$ cat config.mk
export PLATFORM = ihp-sg13g2
export DESIGN_NAME = uart_echo_fifo
export DESIGN_NICKNAME = d
export VERILOG_FILES = /design/src/rtl/uart_echo_fifo.sv
export SDC_FILE = /design/constraint.sdc
export NUM_CORES = 1
export LEC_CHECK = 0
export ABC_AREA = 1
export BUFFER_PORTS_ARGS = -buffer_cell sg13g2_buf_2
export CAP_MARGIN = 5
export CORE_MARGIN = 30
export CORE_UTILIZATION = 36
export CTS_CLUSTER_SIZE = 6
export DETAILED_ROUTE_END_ITERATION = 10
export PLACE_DENSITY = 0.6
export SETUP_SLACK_MARGIN = 0.5
export SYNTH_ARGS = -nofsm -noshare
export SYNTH_HDL_FRONTEND = slang
export SYNTH_SLANG_ARGS = --single-unit
$ cat constraint.sdc
create_clock -name clk -period 2.55 [get_ports clk]
set_input_delay 0.1275 -clock clk [delete_from_list [all_inputs] [get_ports clk]]
set_output_delay 0.1275 -clock clk [all_outputs]
set_load 0.005 [all_outputs]
$ cat src/rtl/uart_echo_fifo.sv
// uart_echo_fifo: first-word-fall-through byte FIFO between UART RX and TX
// with TX gating, flush, overflow accounting and saturating statistics.
module uart_echo_fifo #(
  parameter  int DATA_W = 8,
  parameter  int DEPTH  = 16,
  parameter  int CNT_W  = 16,
  localparam int LVL_W  = $clog2(DEPTH + 1),
  localparam int PTR_W  = $clog2(DEPTH)
) (
  input  logic              clk,
  input  logic              rst,
  input  logic [DATA_W-1:0] in_data,
  input  logic              in_valid,
  output logic [DATA_W-1:0] out_data,
  output logic              out_valid,
  input  logic              out_ready,
  input  logic              tx_en,
  input  logic              flush,
  input  logic              clear_stats,
  output logic [LVL_W-1:0]  level,
  output logic              full,
  output logic              empty,
  output logic [CNT_W-1:0]  rx_count,
  output logic [CNT_W-1:0]  tx_count,
  output logic [CNT_W-1:0]  drop_count,
  output logic [LVL_W-1:0]  high_water
);

  // Increment that sticks at all-ones instead of wrapping.
  function automatic logic [CNT_W-1:0] sat_inc(input logic [CNT_W-1:0] v, input logic inc);
    return (inc && (v != {CNT_W{1'b1}})) ? v + CNT_W'(1) : v;
  endfunction

  logic [DATA_W-1:0] mem_r [DEPTH];
  logic [PTR_W-1:0]  rd_ptr_r, wr_ptr_r, rd_ptr_nxt_s, wr_ptr_nxt_s, rd_plus1_s;
  logic [LVL_W-1:0]  level_r, level_nxt_s, high_water_r;
  logic [DATA_W-1:0] out_data_r, head_nxt_s;
  logic              full_r, empty_r;
  logic [CNT_W-1:0]  rx_count_r, tx_count_r, drop_count_r;
  logic              pop_s, push_s, drop_s;

  assign out_valid  = tx_en & ~empty_r;
  assign out_data   = out_data_r;
  assign level      = level_r;
  assign full       = full_r;
  assign empty      = empty_r;
  assign rx_count   = rx_count_r;
  assign tx_count   = tx_count_r;
  assign drop_count = drop_count_r;
  assign high_water = high_water_r;

  // Handshake decode, next pointers/level, and the next head byte.
  always_comb begin
    pop_s        = out_valid & out_ready & ~flush;
    push_s       = in_valid & (~full_r | pop_s) & ~flush;
    drop_s       = in_valid & ~push_s;
    rd_plus1_s   = rd_ptr_r + PTR_W'(1);
    level_nxt_s  = level_r;
    rd_ptr_nxt_s = rd_ptr_r;
    wr_ptr_nxt_s = wr_ptr_r;
    head_nxt_s   = out_data_r;
    if (flush) begin
      level_nxt_s  = {LVL_W{1'b0}};
      rd_ptr_nxt_s = {PTR_W{1'b0}};
      wr_ptr_nxt_s = {PTR_W{1'b0}};
    end else begin
      level_nxt_s  = level_r + LVL_W'(push_s) - LVL_W'(pop_s);
      rd_ptr_nxt_s = rd_ptr_r + PTR_W'(pop_s);
      wr_ptr_nxt_s = wr_ptr_r + PTR_W'(push_s);
    end
    // The head register must already hold the next front byte, so it is
    // loaded from the incoming byte when the FIFO is (or becomes) otherwise empty.
    if (flush) begin
      head_nxt_s = out_data_r;
    end else if (pop_s) begin
      if (level_r == LVL_W'(1)) begin
        head_nxt_s = push_s ? in_data : out_data_r;
      end else begin
        head_nxt_s = mem_r[rd_plus1_s];
      end
    end else if (push_s && empty_r) begin
      head_nxt_s = in_data;
    end else begin
      head_nxt_s = out_data_r;
    end
  end

  // Storage array; contents need no reset because the head register masks stale slots.
  always_ff @(posedge clk) begin
    if (!rst && push_s) begin
      mem_r[wr_ptr_r] <= in_data;
    end
  end

  // FIFO control state, head register and statistics.
  always_ff @(posedge clk) begin
    if (rst) begin
      rd_ptr_r     <= {PTR_W{1'b0}};
      wr_ptr_r     <= {PTR_W{1'b0}};
      level_r      <= {LVL_W{1'b0}};
      full_r       <= 1'b0;
      empty_r      <= 1'b1;
      out_data_r   <= {DATA_W{1'b0}};
      rx_count_r   <= {CNT_W{1'b0}};
      tx_count_r   <= {CNT_W{1'b0}};
      drop_count_r <= {CNT_W{1'b0}};
      high_water_r <= {LVL_W{1'b0}};
    end else begin
      rd_ptr_r   <= rd_ptr_nxt_s;
      wr_ptr_r   <= wr_ptr_nxt_s;
      level_r    <= level_nxt_s;
      full_r     <= (level_nxt_s == LVL_W'(DEPTH));
      empty_r    <= (level_nxt_s == {LVL_W{1'b0}});
      out_data_r <= head_nxt_s;
      if (clear_stats) begin
        rx_count_r   <= {CNT_W{1'b0}};
        tx_count_r   <= {CNT_W{1'b0}};
        drop_count_r <= {CNT_W{1'b0}};
        high_water_r <= level_nxt_s;
      end else begin
        rx_count_r   <= sat_inc(rx_count_r, in_valid);
        tx_count_r   <= sat_inc(tx_count_r, pop_s);
        drop_count_r <= sat_inc(drop_count_r, drop_s);
        if (level_nxt_s > high_water_r) begin
          high_water_r <= level_nxt_s;
        end else begin
          high_water_r <= high_water_r;
        end
      end
    end
  end

endmodule

$ cat ihp-sg13g2_excerpts/config.mk
# Some lines of ihp-sg13g2/config.mk
# The design's config.mk overrides what is set with ?=.
export DONT_USE_CELLS += \
sg13g2_lgcp_1 \
sg13g2_sighold \
sg13g2_slgcp_1 \
sg13g2_dfrbp_2
export IO_PLACER_V ?= Metal2
export IO_PLACER_H ?= Metal3
export CORE_MARGIN ?= 17.5
export PLACE_DENSITY ?= 0.65
export MIN_ROUTING_LAYER    ?= Metal2
export MAX_ROUTING_LAYER    ?= Metal5
$ cat ihp-sg13g2_excerpts/tech.lef
# Some lines of ihp-sg13g2/lef/sg13g2_tech.lef
LAYER Metal1
  TYPE ROUTING ;
  DIRECTION HORIZONTAL ;
  PITCH 0.42 ;
  WIDTH 0.16 ;
END Metal1
LAYER Metal2
  TYPE ROUTING ;
  DIRECTION VERTICAL ;
  PITCH 0.48 ;
  WIDTH 0.20 ;
END Metal2
LAYER Metal3
  TYPE ROUTING ;
  DIRECTION HORIZONTAL ;
  PITCH 0.42 ;
  WIDTH 0.20 ;
END Metal3
LAYER Metal4
  TYPE ROUTING ;
  DIRECTION VERTICAL ;
  PITCH 0.48 ;
  WIDTH 0.20 ;
END Metal4
LAYER Metal5
  TYPE ROUTING ;
  DIRECTION HORIZONTAL ;
  PITCH 0.42 ;
  WIDTH 0.20 ;
END Metal5
# Some lines of ihp-sg13g2/lef/sg13g2_stdcell.lef
SITE CoreSite
  CLASS CORE ;
  SIZE 0.48 BY 3.78 ;
END CoreSite
$ cat ihp-sg13g2_excerpts/setRC.tcl
# Some lines of ihp-sg13g2/setRC.tcl
# kohm/um and pF/um, for estimates until the routed wires are extracted.
set_layer_rc -layer Metal2 -resistance 2.53519E-03 -capacitance 1.69121E-04
set_layer_rc -layer Metal3 -resistance 1.54329E-03 -capacitance 1.82832E-04
set_layer_rc -layer Metal4 -resistance 6.31424E-04 -capacitance 1.66454E-04
set_layer_rc -layer Metal5 -resistance 6.84051E-04 -capacitance 8.57431E-05
set_wire_rc -signal -resistance 2.07259E-03 -capacitance 1.73072E-04
set_wire_rc -clock -resistance 2.48603E-03 -capacitance 1.44812E-04
$ cat ihp-sg13g2_excerpts/cells.lib
/* An excerpt, not the whole library; the values are those that the flow read. Cells: for some kinds
   of gate, the type with the most total area after synthesis of run 1. It also covers part of the
   worst setup path after synthesis of run 1. Delay tables are given for some arcs of that path, cut
   to the rows and columns near its slews and loads. The other tables are samples, cut to their
   first index points. Other cells, attributes and tables are omitted. */
/* ihp-sg13g2/lib/sg13g2_stdcell_typ_1p20V_25C.lib */
library (sg13g2_stdcell_typ_1p20V_25C) {
  delay_model : table_lookup;
  capacitive_load_unit (1,pf);
  leakage_power_unit : "1pW";
  time_unit : "1ns";
  voltage_unit : "1V";
  input_threshold_pct_fall : 50;
  input_threshold_pct_rise : 50;
  nom_temperature : 25;
  nom_voltage : 1.2;
  output_threshold_pct_fall : 50;
  output_threshold_pct_rise : 50;
  slew_lower_threshold_pct_fall : 20;
  slew_lower_threshold_pct_rise : 20;
  slew_upper_threshold_pct_fall : 80;
  slew_upper_threshold_pct_rise : 80;
  operating_conditions (sg13g2_stdcell_typ_1p20V_25C) {
    process : 1;
    temperature : 25;
    voltage : 1.2;
  }
  power_lut_template (POWER_7x7ds1) {
    variable_1 : input_transition_time;
    variable_2 : total_output_net_capacitance;
  }
  lu_table_template (TIMING_DELAY_7x7ds1) {
    variable_1 : input_net_transition;
    variable_2 : total_output_net_capacitance;
  }
  power_lut_template (passive_POWER_7x1ds1) {
    variable_1 : input_transition_time;
  }
  cell (sg13g2_buf_4) {
    area : 14.5152;
    pin (X) {
      direction : "output";
      function : "A";
      timing () {
        related_pin : "A";
        timing_sense : positive_unate;
        timing_type : combinational;
        cell_fall (TIMING_DELAY_7x7ds1) {
          index_1 ("0.0186, 0.0966");
          index_2 ("0.001, 0.0936");
          values ( \
            "0.0624446, 0.126646", \
            "0.0998451, 0.165055" \
          );
        }
      }
    }
    pin (A) {
      direction : "input";
      capacitance : 0.00370215;
    }
  }
  cell (sg13g2_dfrbpq_1) {
    area : 48.9888;
    cell_leakage_power : 510.516;
    pin (Q) {
      direction : "output";
      function : "IQ";
      timing () {
        related_pin : "CLK";
        timing_sense : non_unate;
        timing_type : rising_edge;
        cell_fall (TIMING_DELAY_7x7ds1) {
          index_1 ("0.0186, 0.0966");
          index_2 ("0.001, 0.0234");
          values ( \
            "0.154285, 0.209118", \
            "0.191894, 0.246853" \
          );
        }
      }
    }
    pin (CLK) {
      direction : "input";
      capacitance : 0.00276968;
      internal_power () {
        rise_power (passive_POWER_7x1ds1) {
          index_1 ("0.0186, 0.0966");
          values ( \
            "0.0110468, 0.0106605" \
          );
        }
      }
    }
    pin (D) {
      direction : "input";
      capacitance : 0.00141962;
    }
    pin (RESET_B) {
      direction : "input";
      capacitance : 0.00508666;
    }
    ff (IQ,IQN) {
      clear : "RESET_B'";
      clocked_on : "CLK";
      next_state : "D";
    }
  }
  cell (sg13g2_nand2_1) {
    area : 7.2576;
    cell_leakage_power : 81.2456;
    pin (Y) {
      direction : "output";
      function : "!(A*B)";
      internal_power () {
        related_pin : "B";
        rise_power (POWER_7x7ds1) {
          index_1 ("0.0186, 0.0966, 0.174");
          index_2 ("0.001, 0.0234, 0.039");
          values ( \
            "0.00191815, 0.00206323, 0.00203896", \
            "0.00176814, 0.00192937, 0.00193448", \
            "0.00188254, 0.00186873, 0.00190522" \
          );
        }
      }
    }
    pin (A) {
      direction : "input";
      capacitance : 0.00288593;
    }
    pin (B) {
      direction : "input";
      capacitance : 0.00297812;
    }
  }
  cell (sg13g2_nand3_1) {
    area : 9.072;
    pin (Y) {
      direction : "output";
      function : "!(A*B*C)";
      timing () {
        related_pin : "A";
        timing_sense : negative_unate;
        timing_type : combinational;
        cell_fall (TIMING_DELAY_7x7ds1) {
          index_1 ("0.0186, 0.0966, 0.174");
          index_2 ("0.001, 0.0234");
          values ( \
            "0.0439296, 0.180243", \
            "0.0694206, 0.217081", \
            "0.0856332, 0.252329" \
          );
        }
      }
    }
    pin (A) {
      direction : "input";
      capacitance : 0.00287977;
    }
    pin (B) {
      direction : "input";
      capacitance : 0.00300949;
    }
    pin (C) {
      direction : "input";
      capacitance : 0.00297917;
    }
  }
  cell (sg13g2_nor2_2) {
    area : 10.8864;
    pin (Y) {
      direction : "output";
      function : "!(A+B)";
      timing () {
        related_pin : "A";
        timing_sense : negative_unate;
        timing_type : combinational;
        cell_rise (TIMING_DELAY_7x7ds1) {
          index_1 ("0.0186, 0.0966");
          index_2 ("0.001, 0.0234, 0.039");
          values ( \
            "0.0393946, 0.106203, 0.15156", \
            "0.0627281, 0.136898, 0.183051" \
          );
        }
      }
    }
    pin (A) {
      direction : "input";
      capacitance : 0.00580332;
    }
    pin (B) {
      direction : "input";
      capacitance : 0.00560432;
    }
  }
  cell (sg13g2_o21ai_1) {
    area : 9.072;
    cell_leakage_power : 126.64;
    pin (Y) {
      direction : "output";
      function : "!((A1+A2)*B1)";
    }
    pin (A1) {
      direction : "input";
      capacitance : 0.00337155;
    }
    pin (A2) {
      direction : "input";
      capacitance : 0.0033406;
    }
    pin (B1) {
      direction : "input";
      capacitance : 0.00320963;
    }
  }
}
Use of the excerpt's cells after synthesis of run 1:

Instances and area
* dfrbpq_1: count 204, total area 9993.7 µm²
* nand2_1: count 273, total area 1981.3 µm²
* o21ai_1: count 152, total area 1378.9 µm²
* nand3_1: count 82, total area 743.9 µm²
* nor2_2: count 5, total area 54.4 µm²
* buf_4: count 3, total area 43.5 µm²
* types not in the excerpt (25): count 399, total area 3422.4 µm²
* total: count 1118, total area 17618.2 µm²

Slew, load and delay along the worst setup path after synthesis of run 1:

No wires, ideal clock.

* path type: reg2reg
* launch clock arrival: 0.0000 ns

Arc by arc
* dfrbpq_1: arc CLK->Q, edge in and out rise->fall, input transition 0.0000 ns, output load 0.0165 pF, cell delay 0.1833 ns, output arrival 0.1833 ns
* nor2_2: arc A->Y, edge in and out fall->rise, input transition 0.0590 ns, output load 0.0079 pF, cell delay 0.0732 ns, output arrival 0.2565 ns
* nand4_1: arc A->Y, edge in and out rise->fall, input transition 0.0538 ns, output load 0.0142 pF, cell delay 0.1766 ns, output arrival 0.4332 ns
* nand2_1: arc A->Y, edge in and out fall->rise, input transition 0.1908 ns, output load 0.0057 pF, cell delay 0.0793 ns, output arrival 0.5125 ns
* nand2_2: arc A->Y, edge in and out rise->fall, input transition 0.0644 ns, output load 0.0116 pF, cell delay 0.0660 ns, output arrival 0.5785 ns
* nor2_2: arc A->Y, edge in and out fall->rise, input transition 0.0538 ns, output load 0.0058 pF, cell delay 0.0651 ns, output arrival 0.6435 ns
* nand3_1: arc A->Y, edge in and out rise->fall, input transition 0.0468 ns, output load 0.0058 pF, cell delay 0.0830 ns, output arrival 0.7265 ns
* nand3_1: arc B->Y, edge in and out fall->rise, input transition 0.0772 ns, output load 0.0062 pF, cell delay 0.0678 ns, output arrival 0.7943 ns
* nand3_1: arc B->Y, edge in and out rise->fall, input transition 0.0528 ns, output load 0.0173 pF, cell delay 0.1661 ns, output arrival 0.9604 ns
* nand2_2: arc A->Y, edge in and out fall->rise, input transition 0.1646 ns, output load 0.0031 pF, cell delay 0.0520 ns, output arrival 1.0124 ns
* nand3_1: arc B->Y, edge in and out rise->fall, input transition 0.0428 ns, output load 0.0036 pF, cell delay 0.0770 ns, output arrival 1.0894 ns
* buf_4: arc A->X, edge in and out fall->fall, input transition 0.0598 ns, output load 0.0171 pF, cell delay 0.0934 ns, output arrival 1.1828 ns
* nand2_2: arc B->Y, edge in and out fall->rise, input transition 0.0294 ns, output load 0.0227 pF, cell delay 0.0604 ns, output arrival 1.2432 ns
* nand2_2: arc A->Y, edge in and out rise->fall, input transition 0.0606 ns, output load 0.0026 pF, cell delay 0.0430 ns, output arrival 1.2863 ns
* nor2b_2: arc B_N->Y, edge in and out fall->fall, input transition 0.0289 ns, output load 0.0014 pF, cell delay 0.0755 ns, output arrival 1.3618 ns

* arrival: 1.3618 ns
* data required time: 2.4320 ns
* slack: 1.0703 ns

==> results of run 1 <==
==> power by group <==
group          switching (mW)  internal, mW
sequential             0.0287          4.43
clock                    1.09          2.52
combinational           0.162        0.0725
==> routing by layer <==
| layer | track usage, % | routed length [microns] | share of wire (%) | vias up |
|---|---|---|---|---|
| Metal1 | - | - | - | 4402 |
| Metal2 | 13.7 | 18200 | 50 | 3669 |
| Metal3 | 10.5 | 17300 | 48 | 99 |
| Metal4 | 0.0910 | 715 | 2.0 | 0 |
| Metal5 | 0 | 0 | 0 | - |
==> through the flow <==
step	instance area, sq um	instances	utilization, %	worst slack, ns	hold slack (ns)
2_1_floorplan	19100	1321	-	1.07	0.265
3_3_place_gp	19900	1426	41.2	0.655	0.278
3_5_place_dp	19900	1426	41.2	0.625	0.281
4_1_cts	22000	1475	45.4	0.609	0.0329
5_1_grt	22000	1476	45.4	0.506	0.0287
6_report	22000	1476	45.4	0.738	0.0542
==> sequential cells by signal (all words and copies together) (netlist names) <==
register / cells
rx_count: 16
level: 5
high_water: 5
tx_count: 16
wr_ptr_r: 4
rd_ptr_r: 4
mem_r: 128
full: 1
drop_count: 16
empty: 1
out_data: 8
==> cell type report <==
| type | count | area [sq um] |
|---|---|---|
| Multi-Input combinational cell | 773 | 6660 |
| Sequential cell | 204 | 9990 |
| Inverter | 78 | 443 |
| Timing Repair Buffer | 168 | 1380 |
| Tie cell | 204 | 1480 |
| Fill cell | 2921 | 26400 |
| Clock buffer | 49 | 2030 |
==> what timing repair did <==
| action | 4_1_cts | 5_1_grt |
|---|---|---|
| hold buffers | 0 | 0 |
| setup endpoints to repair | 0 | 10 |
| hold endpoints to repair | 0 | 0 |
| resized for setup | 0 | 1 |
| setup buffers | 0 | 1 |
==> logic make-up after synthesis <==
group | after synthesis | synth area share [%]
xor gates and xnor gates | 5 | 0.412
other | 1 | 0.0412
and+or+nand+nor | 533 | 24.8
AOI/OAI and AO/OA | 235 | 12.5
buffers and inverters | 140 | 5.47
DFF | 204 | 56.7
==> cells in the final DEF (no fill, tap or decap), drive strengths merged <==
master / count
a221oi: 1
nor3: 27
nand4: 22
nand2: 293
dfrbpq: 204
a22oi: 37
buf: 217
a21oi: 45
nand3: 82
xor2: 2
nor4: 3
and3: 1
nand3b: 3
tiehi: 204
nor2: 73
inv: 78
nor2b: 14
nand2b: 11
o21ai: 152
and2: 4
xnor2: 3
==> worst reg2reg max path, stage delays in order (launching register included) <==
cell and delay [ns]:
dfrbpq_1 0.23, inv_1 0.05, nand3_1 0.16, nor3_2 0.15, xnor2_1 0.13, nand2_2 0.08
nand3_1 0.06, nand2_1 0.07, nand2_1 0.04, nand3_1 0.19, nand2_2 0.06, nand3_1 0.19
nand2_2 0.13, nand2_2 0.06, nor2b_2 0.08
==> cell usage after synthesis (4+ instances only) <==
cell type,n,share of area (%)
nand2_1,273,11
dfrbpq_1,204,57
o21ai_1,152,7.8
nand3_1,82,4.2
inv_1,74,2.3
nor2_1,68,2.8
buf_1,52,2.1
a21oi_1,44,2.3
a22oi_1,37,2.3
nand4_1,22,1.4
nor3_1,22,1.1
nand2_2,20,1.2
nand2b_1,11,0.57
nor2b_1,10,0.51
buf_2,6,0.31
nor2_2,5,0.31
nor3_2,5,0.46
and2_1,4,0.21
nor2b_2,4,0.29
==> how the worst max path moves through the flow <==
stage	to	cells past startpoint	slack, ns
detailed placement	mem_r[6][6]$_DFFE_PP_	11	0.62
floorplan	high_water[0]$_SDFFE_PP0P_	14	1.07
global placement	mem_r[6][6]$_DFFE_PP_	11	0.65
finish	high_water[3]$_SDFFE_PP0P_	14	0.74
global route	rx_count[2]$_SDFFE_PP0P_	17	0.51
CTS	mem_r[14][6]$_DFFE_PP_	11	0.61
==> results.md, run 1 <==
* Drt pass-1 iters at 4
* Top FF cell, synth: dfrbpq_1
* Share of cells above drive strength 1 at 11.8%
* PwrDens at around 380 nW/um^2
* Clk buf depth at 3
* DR iter-0 viols at around 310
* Clock Latency Late Sink at approximately 0.30 ns
* Inserted Diodes at 0
* Leakage at about 1800 nW
* Yosys reg bits at approximately 200
* Vias at 8,170
* R2r worst-path depth at 14
* Area of the die at 79,100 sq um
* CP max-delay cell: dfrbpq_1
* Worst min-delay path endpoint: high_water[4]$_SDFFE_PP0P_
* Hold depth at 3
* Vias in the first global route at 8,470
* Ports at 84
* Gpl congestion at 0.528
* Gate Count Post-Synth at approximately 1,100
* Worst slew margin at between 70 and 80%
* FF-to-FF setup slack at approximately 0.74 ns
* Largest net degree at the start of global routing at 9
* Fmax at about 0.55 GHz
* Mapped cell area at 17,600 sq um
* Minimum clock period at 1.81 ns
* Total Routing Usage GR at under 10%
* CTS buffer count at 43
* Max incr delay on CP at between 0.2 and 0.25 ns
* Hold Vio Cnt, Final at 0
* Status: finished clean
* Worst hold path type: primary input to register
* Wire length of the first global-routing pass at between 50 and 60 mm
* Grt ovf at 0
* Skew final at 0.00535 ns
* Worst Max-Slew Pin Slew at 0.503 ns
* RSZ-0062 raised after global routing: false
* Finish-stage setup viols at 0
* Worst hold path startpoint: clear_stats
* Clk pin slew, worst setup/hold paths at 0.02 ns
* Maximum vdd drop at 0.00966 V
* Critical path data required time at 2.74 ns
* Routed Antenna Nets at 0
* Mapped Avg Cell Area at 15.8 sq um
* Final Max Slew Viols at 0
* Distinct cells, synth at 31
* Sequential fraction of the synthesis area at 56.7%
* Port bufs at 83
* Crit-path cells: inv_1 -> nand3_1 -> nor3_2 -> xnor2_1 -> nand2_2 -> nand3_1 -> nand2_1 -> nand2_1 -> nand3_1 -> nand2_2 -> nand3_1 -> nand2_2 -> nand2_2 -> nor2b_2
* Root Driver: buf_8
* CTS tree: done
* Initial antenna violation count at 0
* Reg2reg end: high_water[3]$_SDFFE_PP0P_
* Max-fanout violation count at 0
* Die X at between 200 and 300 microns
* CP max FO at 5
* Crit. Startpoint: empty$_SDFF_PP1_
* Area delta synth->final at 24.8%
* Detailed Route WL at around 36 mm
* Core Region at 48,400 sq um
* Total power draw at 8.30 mW
* Num rows at 58
* Die height at about 280 microns
* H-tree levels at 3
* Num Clock Sinks at about 200
* CP arrival at around 2 ns
* DP Wirelength at 28.4 mm
* Yosys synthesis warning count at 1
* Critical path class: register to register
* Setup TNS Final at 0 ns
* Vias/cell at between 5 and 6
* Fin crit share at 71.1%
* Startpoint types: register
* Initial core utilization at 36.4%
* Nets at between 1,000 and 1,500
* WP buf/inv at 1
* Crit path max-delay family: simple AND/OR/NAND/NOR gates
* Tap cell count at 0
* Max Cap Violations at 0
* R2r startpoint: empty$_SDFF_PP1_
* Residual DRC at 0
* Wire per inst at 24.6 microns
* Crit path capture type: register
Note: power is estimated with default switching activity, not from simulation.
==> run 2, diff against run 1 <==
==> constraint.sdc (replaced) <==
create_clock -name clk -period 1.81 [get_ports clk]
set_input_delay 0.0905 -clock clk [delete_from_list [all_inputs] [get_ports clk]]
set_output_delay 0.0905 -clock clk [all_outputs]
set_load 0.005 [all_outputs]
==> results.md, run 2 (synthesis gave the netlist of run 1 again) <==
* Status: finished clean
* Residual DRC at 0
* Finish-stage setup viols at 0
* Num Clock Sinks at 204
* Vias/cell at 5.59
* WL Metal2 at 23.2 mm
* PwrDens at 447 nW/um^2
* Max FFs per register at roughly 130
* Ports at 84
* Gpl congestion at approximately 0.53
* Wire length on Metal4 at ~2.2 mm
* Dpl ws at 0.0843 ns
* R2r worst-path depth at 20
* CP max FO at 2
* Core Region at 48,400 sq um
* Worst Max-Slew Pin Slew at 0.258 ns
* Max-fanout violation count at 0
* Commonest non-fill, non-tap cell in the layout: tiehi
* Root Driver: buf_8
* Gate power share at 3.7%
* Startpoint types: register
* Die height at 281 microns
* Hold depth at 3
* Tap cell count at 0
* WL Metal3 at 18.6 mm
* CTS buffer count at 43
* CP arrival at 1.99 ns
* Worst min-delay path endpoint: mem_r[9][6]$_DFFE_PP_
* Total Routing Usage GR at roughly 6.7%
* Leakage at 1570 nW
* Clk pin slew, worst setup/hold paths at 0.02 ns
* Biggest register: mem_r
* Reg2reg end: rx_count[5]$_SDFFE_PP0P_
* Final Max Slew Viols at 0
* Skew final at 0.00883 ns
* Share of cells above drive strength 1 at 30.4%
* Port bufs at 83
* Num rows at 58
* Routed Antenna Nets at 0
* NetSw at roughly 1.9 mW
* Wire length of the first global-routing pass at 62.8 mm
* Critical path data required time at 1.99 ns
* Crit path capture type: register
* Minimum clock period at about 1.8 ns
* Cell-internal power at 10.0 mW
* Hold Vio Cnt, Final at 0
* Initial core utilization at ~36%
* Largest net degree at the start of global routing at 9
* Fin crit share at 99.8%
* DP Wirelength at 28.6 mm
* H-tree levels at 3
* Vias at 9,580
* Sw Ratio at 15.9%
* FF-to-FF setup slack at roughly 0.0044 ns
* Worst hold path type: primary input to register
* Drt pass-1 iters at 4
* RSZ-0062 raised after global routing: true
* DR iter-0 viols at 516
* Final worst setup slack at 0.00444 ns
* Vias in the first global route at just over 9,000
* Clock Latency Late Sink at 0.31 ns
* Area delta synth->final at 51.3%
* Die X at 281 microns
* Clk buf depth at 3
* Total power draw at 11.9 mW
* Fmax at approximately 0.55 GHz
* Worst hold path startpoint: in_data[6]
* Commonest cells after routing, fill and taps aside: 204 x tiehi, 193 x nand2_1, 191 x dfrbpq_1
* Worst slew margin at 89.7%
* Area of the die at 79,100 sq um
* Clk network pwr share at around 44%
* Critical path class: register to register
* Nets at 1,715
* Initial antenna violation count at 0
* R2r startpoint: rx_count[0]$_SDFFE_PP0P_
* CTS tree: done
* Maximum vdd drop at ~0.013 V
* Grt ovf at 0
* Detailed Route WL at 44.0 mm
* Part of the power in registers at a little over half
* Wire per inst at 25.7 microns
* Max Cap Violations at 0
* Inserted Diodes at 0
==> run 2: cell count changes in the layout (fill, tap and decap cells not counted), moves of 18 or more <==
| cell | before | now |
|---|---|---|
| buf_1 | 83 | 162 |
| nor3_1 | 21 | 3 |
| nand2_2 | 20 | 100 |
| nor3_2 | 6 | 24 |
| a21oi_2 | 1 | 20 |
| nor2_1 | 68 | 34 |
| buf_8 | 9 | 86 |
| nor2_2 | 5 | 39 |
| nand2_1 | 273 | 193 |
| a21oi_1 | 44 | 25 |
| buf_2 | 84 | 136 |
| buf_16 | 40 | 59 |
==> run 2: timing repair <==
| action | 4_1_cts | 5_1_grt |
|---|---|---|
| hold endpoints to repair | 1 | 1 |
| hold buffers | 1 | 1 |
| gates resized for setup | 160 | 275 |
| setup buffers | 160 | 46 |
| endpoints found under the setup margin | 187 | 196 |
| pin swaps | 45 | 60 |
==> run 2: final cells by class <==
cell class	count	area (sq um)
Tie cell	204	1480
Timing Repair Buffer	396	5190
Clock buffer	58	2090
Fill cell	2566	21700
Multi-Input combinational cell	773	7380
Inverter	78	503
Sequential cell	204	10000
==> run 2: per-stage QoR <==
stage,utilization [%],hold WS (ns),setup TNS [ns],instance area [sq um],instances
3_5_place_dp,41.8,0.281,0,20200,1447
3_3_place_gp,41.8,0.278,0,20200,1447
2_1_floorplan,-,0.228,0,19200,1321
5_1_grt,55.1,0.0139,-0.564,26700,1713
6_report,55.1,0.0329,0,26700,1713
4_1_cts,50.3,0.00871,0,24400,1666
==> run 2: worst max path at each step <==
stage	startpoint	end	cells past startpoint
3_3_place_gp	empty$_SDFF_PP1_	high_water[3]$_SDFFE_PP0P_	14
6_report	rx_count[0]$_SDFFE_PP0P_	rx_count[5]$_SDFFE_PP0P_	20
4_1_cts	empty$_SDFF_PP1_	high_water[3]$_SDFFE_PP0P_	15
5_1_grt	rx_count[1]$_SDFFE_PP0P_	rx_count[5]$_SDFFE_PP0P_	20
3_5_place_dp	flush	high_water[3]$_SDFFE_PP0P_	14
2_1_floorplan	empty$_SDFF_PP1_	high_water[0]$_SDFFE_PP0P_	15
==> run 2: worst max-delay path, stage by stage, from the launching register on <==
cell and delay (ns):
dfrbpq_2 0.18, nand2_2 0.07, nor3_2 0.16, nand2_2 0.11
buf_1 0.09, buf_1 0.06, buf_1 0.06, buf_1 0.06
buf_1 0.07, buf_1 0.07, buf_1 0.06, buf_1 0.07
buf_1 0.07, buf_1 0.07, buf_1 0.06, buf_1 0.07
buf_2 0.09, nor2_2 0.08, nand2_2 0.08, nand2_1 0.05
a21oi_1 0.04
==> run 2: power groups by stage <==
stage / clock network [mW] / logic [mW] / registers [mW]
after floorplan: 0 / 0.231 / 6.31
after global placement: 0 / 0.330 / 6.33
after detailed placement: 0 / 0.335 / 6.33
after CTS: 5.23 / 0.380 / 6.28
after global routing: 5.41 / 0.493 / 6.29
final: 5.20 / 0.447 / 6.28
==> run 2: layer usage <==
layer | GRT usage [%] | vias up | part of all wire [%]
Metal5 | 0 | - | 0
Metal4 | 0.150 | 0 | 5.1
Metal3 | 10.6 | 331 | 42
Metal2 | 16.6 | 4374 | 53
Metal1 | - | 4875 | -
==> run 3, diff against run 2 <==
--- a/config.mk
+++ b/config.mk
@@ -8,11 +8,13 @@
 export ABC_AREA = 1
 export BUFFER_PORTS_ARGS = -buffer_cell sg13g2_buf_2
 export CAP_MARGIN = 5
+export CELL_PAD_IN_SITES_DETAIL_PLACEMENT = 1
+export CELL_PAD_IN_SITES_GLOBAL_PLACEMENT = 1
 export CORE_MARGIN = 30
 export CORE_UTILIZATION = 36
 export CTS_CLUSTER_SIZE = 6
 export DETAILED_ROUTE_END_ITERATION = 10
-export PLACE_DENSITY = 0.6
+export PLACE_DENSITY = 0.71
 export SETUP_SLACK_MARGIN = 0.5
 export SYNTH_ARGS = -nofsm -noshare
 export SYNTH_HDL_FRONTEND = slang
==> results.md, run 3 (synthesis gave the netlist of run 1 again) <==
* Fill count at 3,242
* Clock Latency Late Sink at 0.31 ns
* Critical path data required time at 2.01 ns
* Grt ovf at 0
* Vias/cell at between 5 and 6
* DR iter-0 viols at 560
* Total power draw at 12.0 mW
* CP arrival at 2.01 ns
* Routed Antenna Nets at 0
* Vias in the first global route at 9,953
* Die height at around 280 microns
* Worst Max-Slew Pin Slew at 0.306 ns
* Die X at 281 microns
* Clk pin slew, worst setup/hold paths at 0.03 ns
* Commonest cells after routing, fill and taps aside: 213 x buf_1, 204 x tiehi, 191 x dfrbpq_1
* Final worst setup slack at -0.000150 ns
* Num Clock Sinks at 204
* Gpl congestion at 0.520
* Ports at 84
* Port bufs at 83
* Drt pass-1 iters at 4
* Area of the die at 79,100 sq um
* CP max FO at 2
* Tap cell count at 0
* Fmax at ~0.55 GHz
* Setup TNS Final at -0.000150 ns
* PwrDens at 452 nW/um^2
* Initial core utilization at a little over a third
* Critical path class: register to register
* Startpoint types: register
* Fin crit share at 100%
* Hold Vio Cnt, Final at 0
* Final Max Slew Viols at 0
* Wire length on Metal4 at between 2 and 2.5 mm
* Wire length of the first global-routing pass at 72.0 mm
* DP Wirelength at 31.4 mm
* Finish-stage setup viols at 1
* Leakage at around 1400 nW
* Biggest register: mem_r
* Total Routing Usage GR at 7.68%
* Sequential cell area at 10,000 sq um
* Area delta synth->final at 50.7%
* Placed cell count at 1,445
* Share of cells above drive strength 1 at 31.4%
* Worst hold path type: primary input to register
* Nets at 1,751
* Max-fanout violation count at 0
* Inserted Diodes at 0
* Non-Filler Instances at 1,748
* Dpl ws at 0.0302 ns
* Largest net degree at the start of global routing at 9
* Detailed Route WL at 53.7 mm
* Wire per inst at 30.7 microns
* H-tree levels at 3
* WL Metal3 at roughly 21 mm
* Skew final at 0.0114 ns
* Maximum vdd drop at 0.00862 V
* Minimum clock period at 1.81 ns
* CTS buffer count at 43
* Status: finished, violations left
* Max Cap Violations at 0
* Multi-input gate area at 7540 sq um
* Num rows at 58
* Clk buf depth at 3
* Max FFs per register at 128
* Vias at 10,200
* Failing checks: negative setup slack
* Initial antenna violation count at 0
* Top sig layer: Metal4
* Root Driver: buf_8
* Fin util at around 55%
* WL Metal2 at 30.3 mm
* RSZ-0062 raised after global routing: true
* Crit path capture type: register
* Commonest non-fill, non-tap cell in the layout: buf_1
* Core Region at approximately 48,000 sq um
* Residual DRC at 0
* Worst slew margin at 87.8%
* CTS tree: done
## run 3: cell types whose count changed in the layout (fill, tap and decap cells not counted), moves of 9 or more
cell     change
buf_1       +51
nand2_1     -22
nand2_2     +22
buf_8       -11
buf_16       -9
## run 3: timing repair
action                                  4_1_cts  5_1_grt
hold buffers                                  1        0
hold endpoints to repair                      1        0
setup buffers                               173       72
gates resized for setup                     206      233
endpoints found under the setup margin      190      201
pin swaps                                    62       89
## run 3: worst paths after layout
check | depth (start not counted) | from | slack, ns | endpoint
hold / removal | 3 | in_data[4] | 0.04 | mem_r[10][4]$_DFFE_PP_
hold reg to reg | 2 | mem_r[6][5]$_DFFE_PP_ | 0.29 | mem_r[6][5]$_DFFE_PP_
setup / recovery | 20 | drop_count[1]$_SDFFE_PP0P_ | -0.0001 | drop_count[2]$_SDFFE_PP0P_
setup reg to reg | 20 | drop_count[1]$_SDFFE_PP0P_ | -0.0001 | drop_count[2]$_SDFFE_PP0P_
## run 3: layer usage
metal   vias up  track usage, %
Metal3      302            11.6
Metal1     4952               -
Metal5        -               0
Metal2     4906            19.9
Metal4        0           0.118
## run 3: final cells by class
type / instances / share of cell area, %
clock buffer: 57 / 7.85
sequential: 204 / 37.7
timing repair buffer: 432 / 18.6
multi-input combinational: 773 / 28.4
inverter: 78 / 1.82
tie: 204 / 5.57
## run 3: metrics by stage
stage,instance area [sq um],hold WS (ns)
2_1_floorplan,19200,0.228
3_3_place_gp,20200,0.278
3_5_place_dp,20200,0.282
4_1_cts,24700,0.0326
5_1_grt,26600,0.0356
6_report,26600,0.0442
## run 3: power by group
part | total, mW | internal (mW) | switching, mW
Sequential | 6.28 | 6.24 | 0.0431
Combinational | 0.460 | 0.159 | 0.301
Clock | 5.27 | 3.61 | 1.66
## run 3: worst max-delay path: stages, from the launching register on
cell and delay [ns]:
dfrbpq_2 0.18, nand3_1 0.13, buf_1 0.10, buf_1 0.07, buf_1 0.06, buf_1 0.06, buf_1 0.06, buf_1 0.07
buf_1 0.08, buf_1 0.07, buf_1 0.07, buf_1 0.07, buf_1 0.07, buf_1 0.07, buf_1 0.09, buf_1 0.09
buf_1 0.08, buf_1 0.06, nand2b_2 0.11, nand2_1 0.05, a21oi_2 0.04
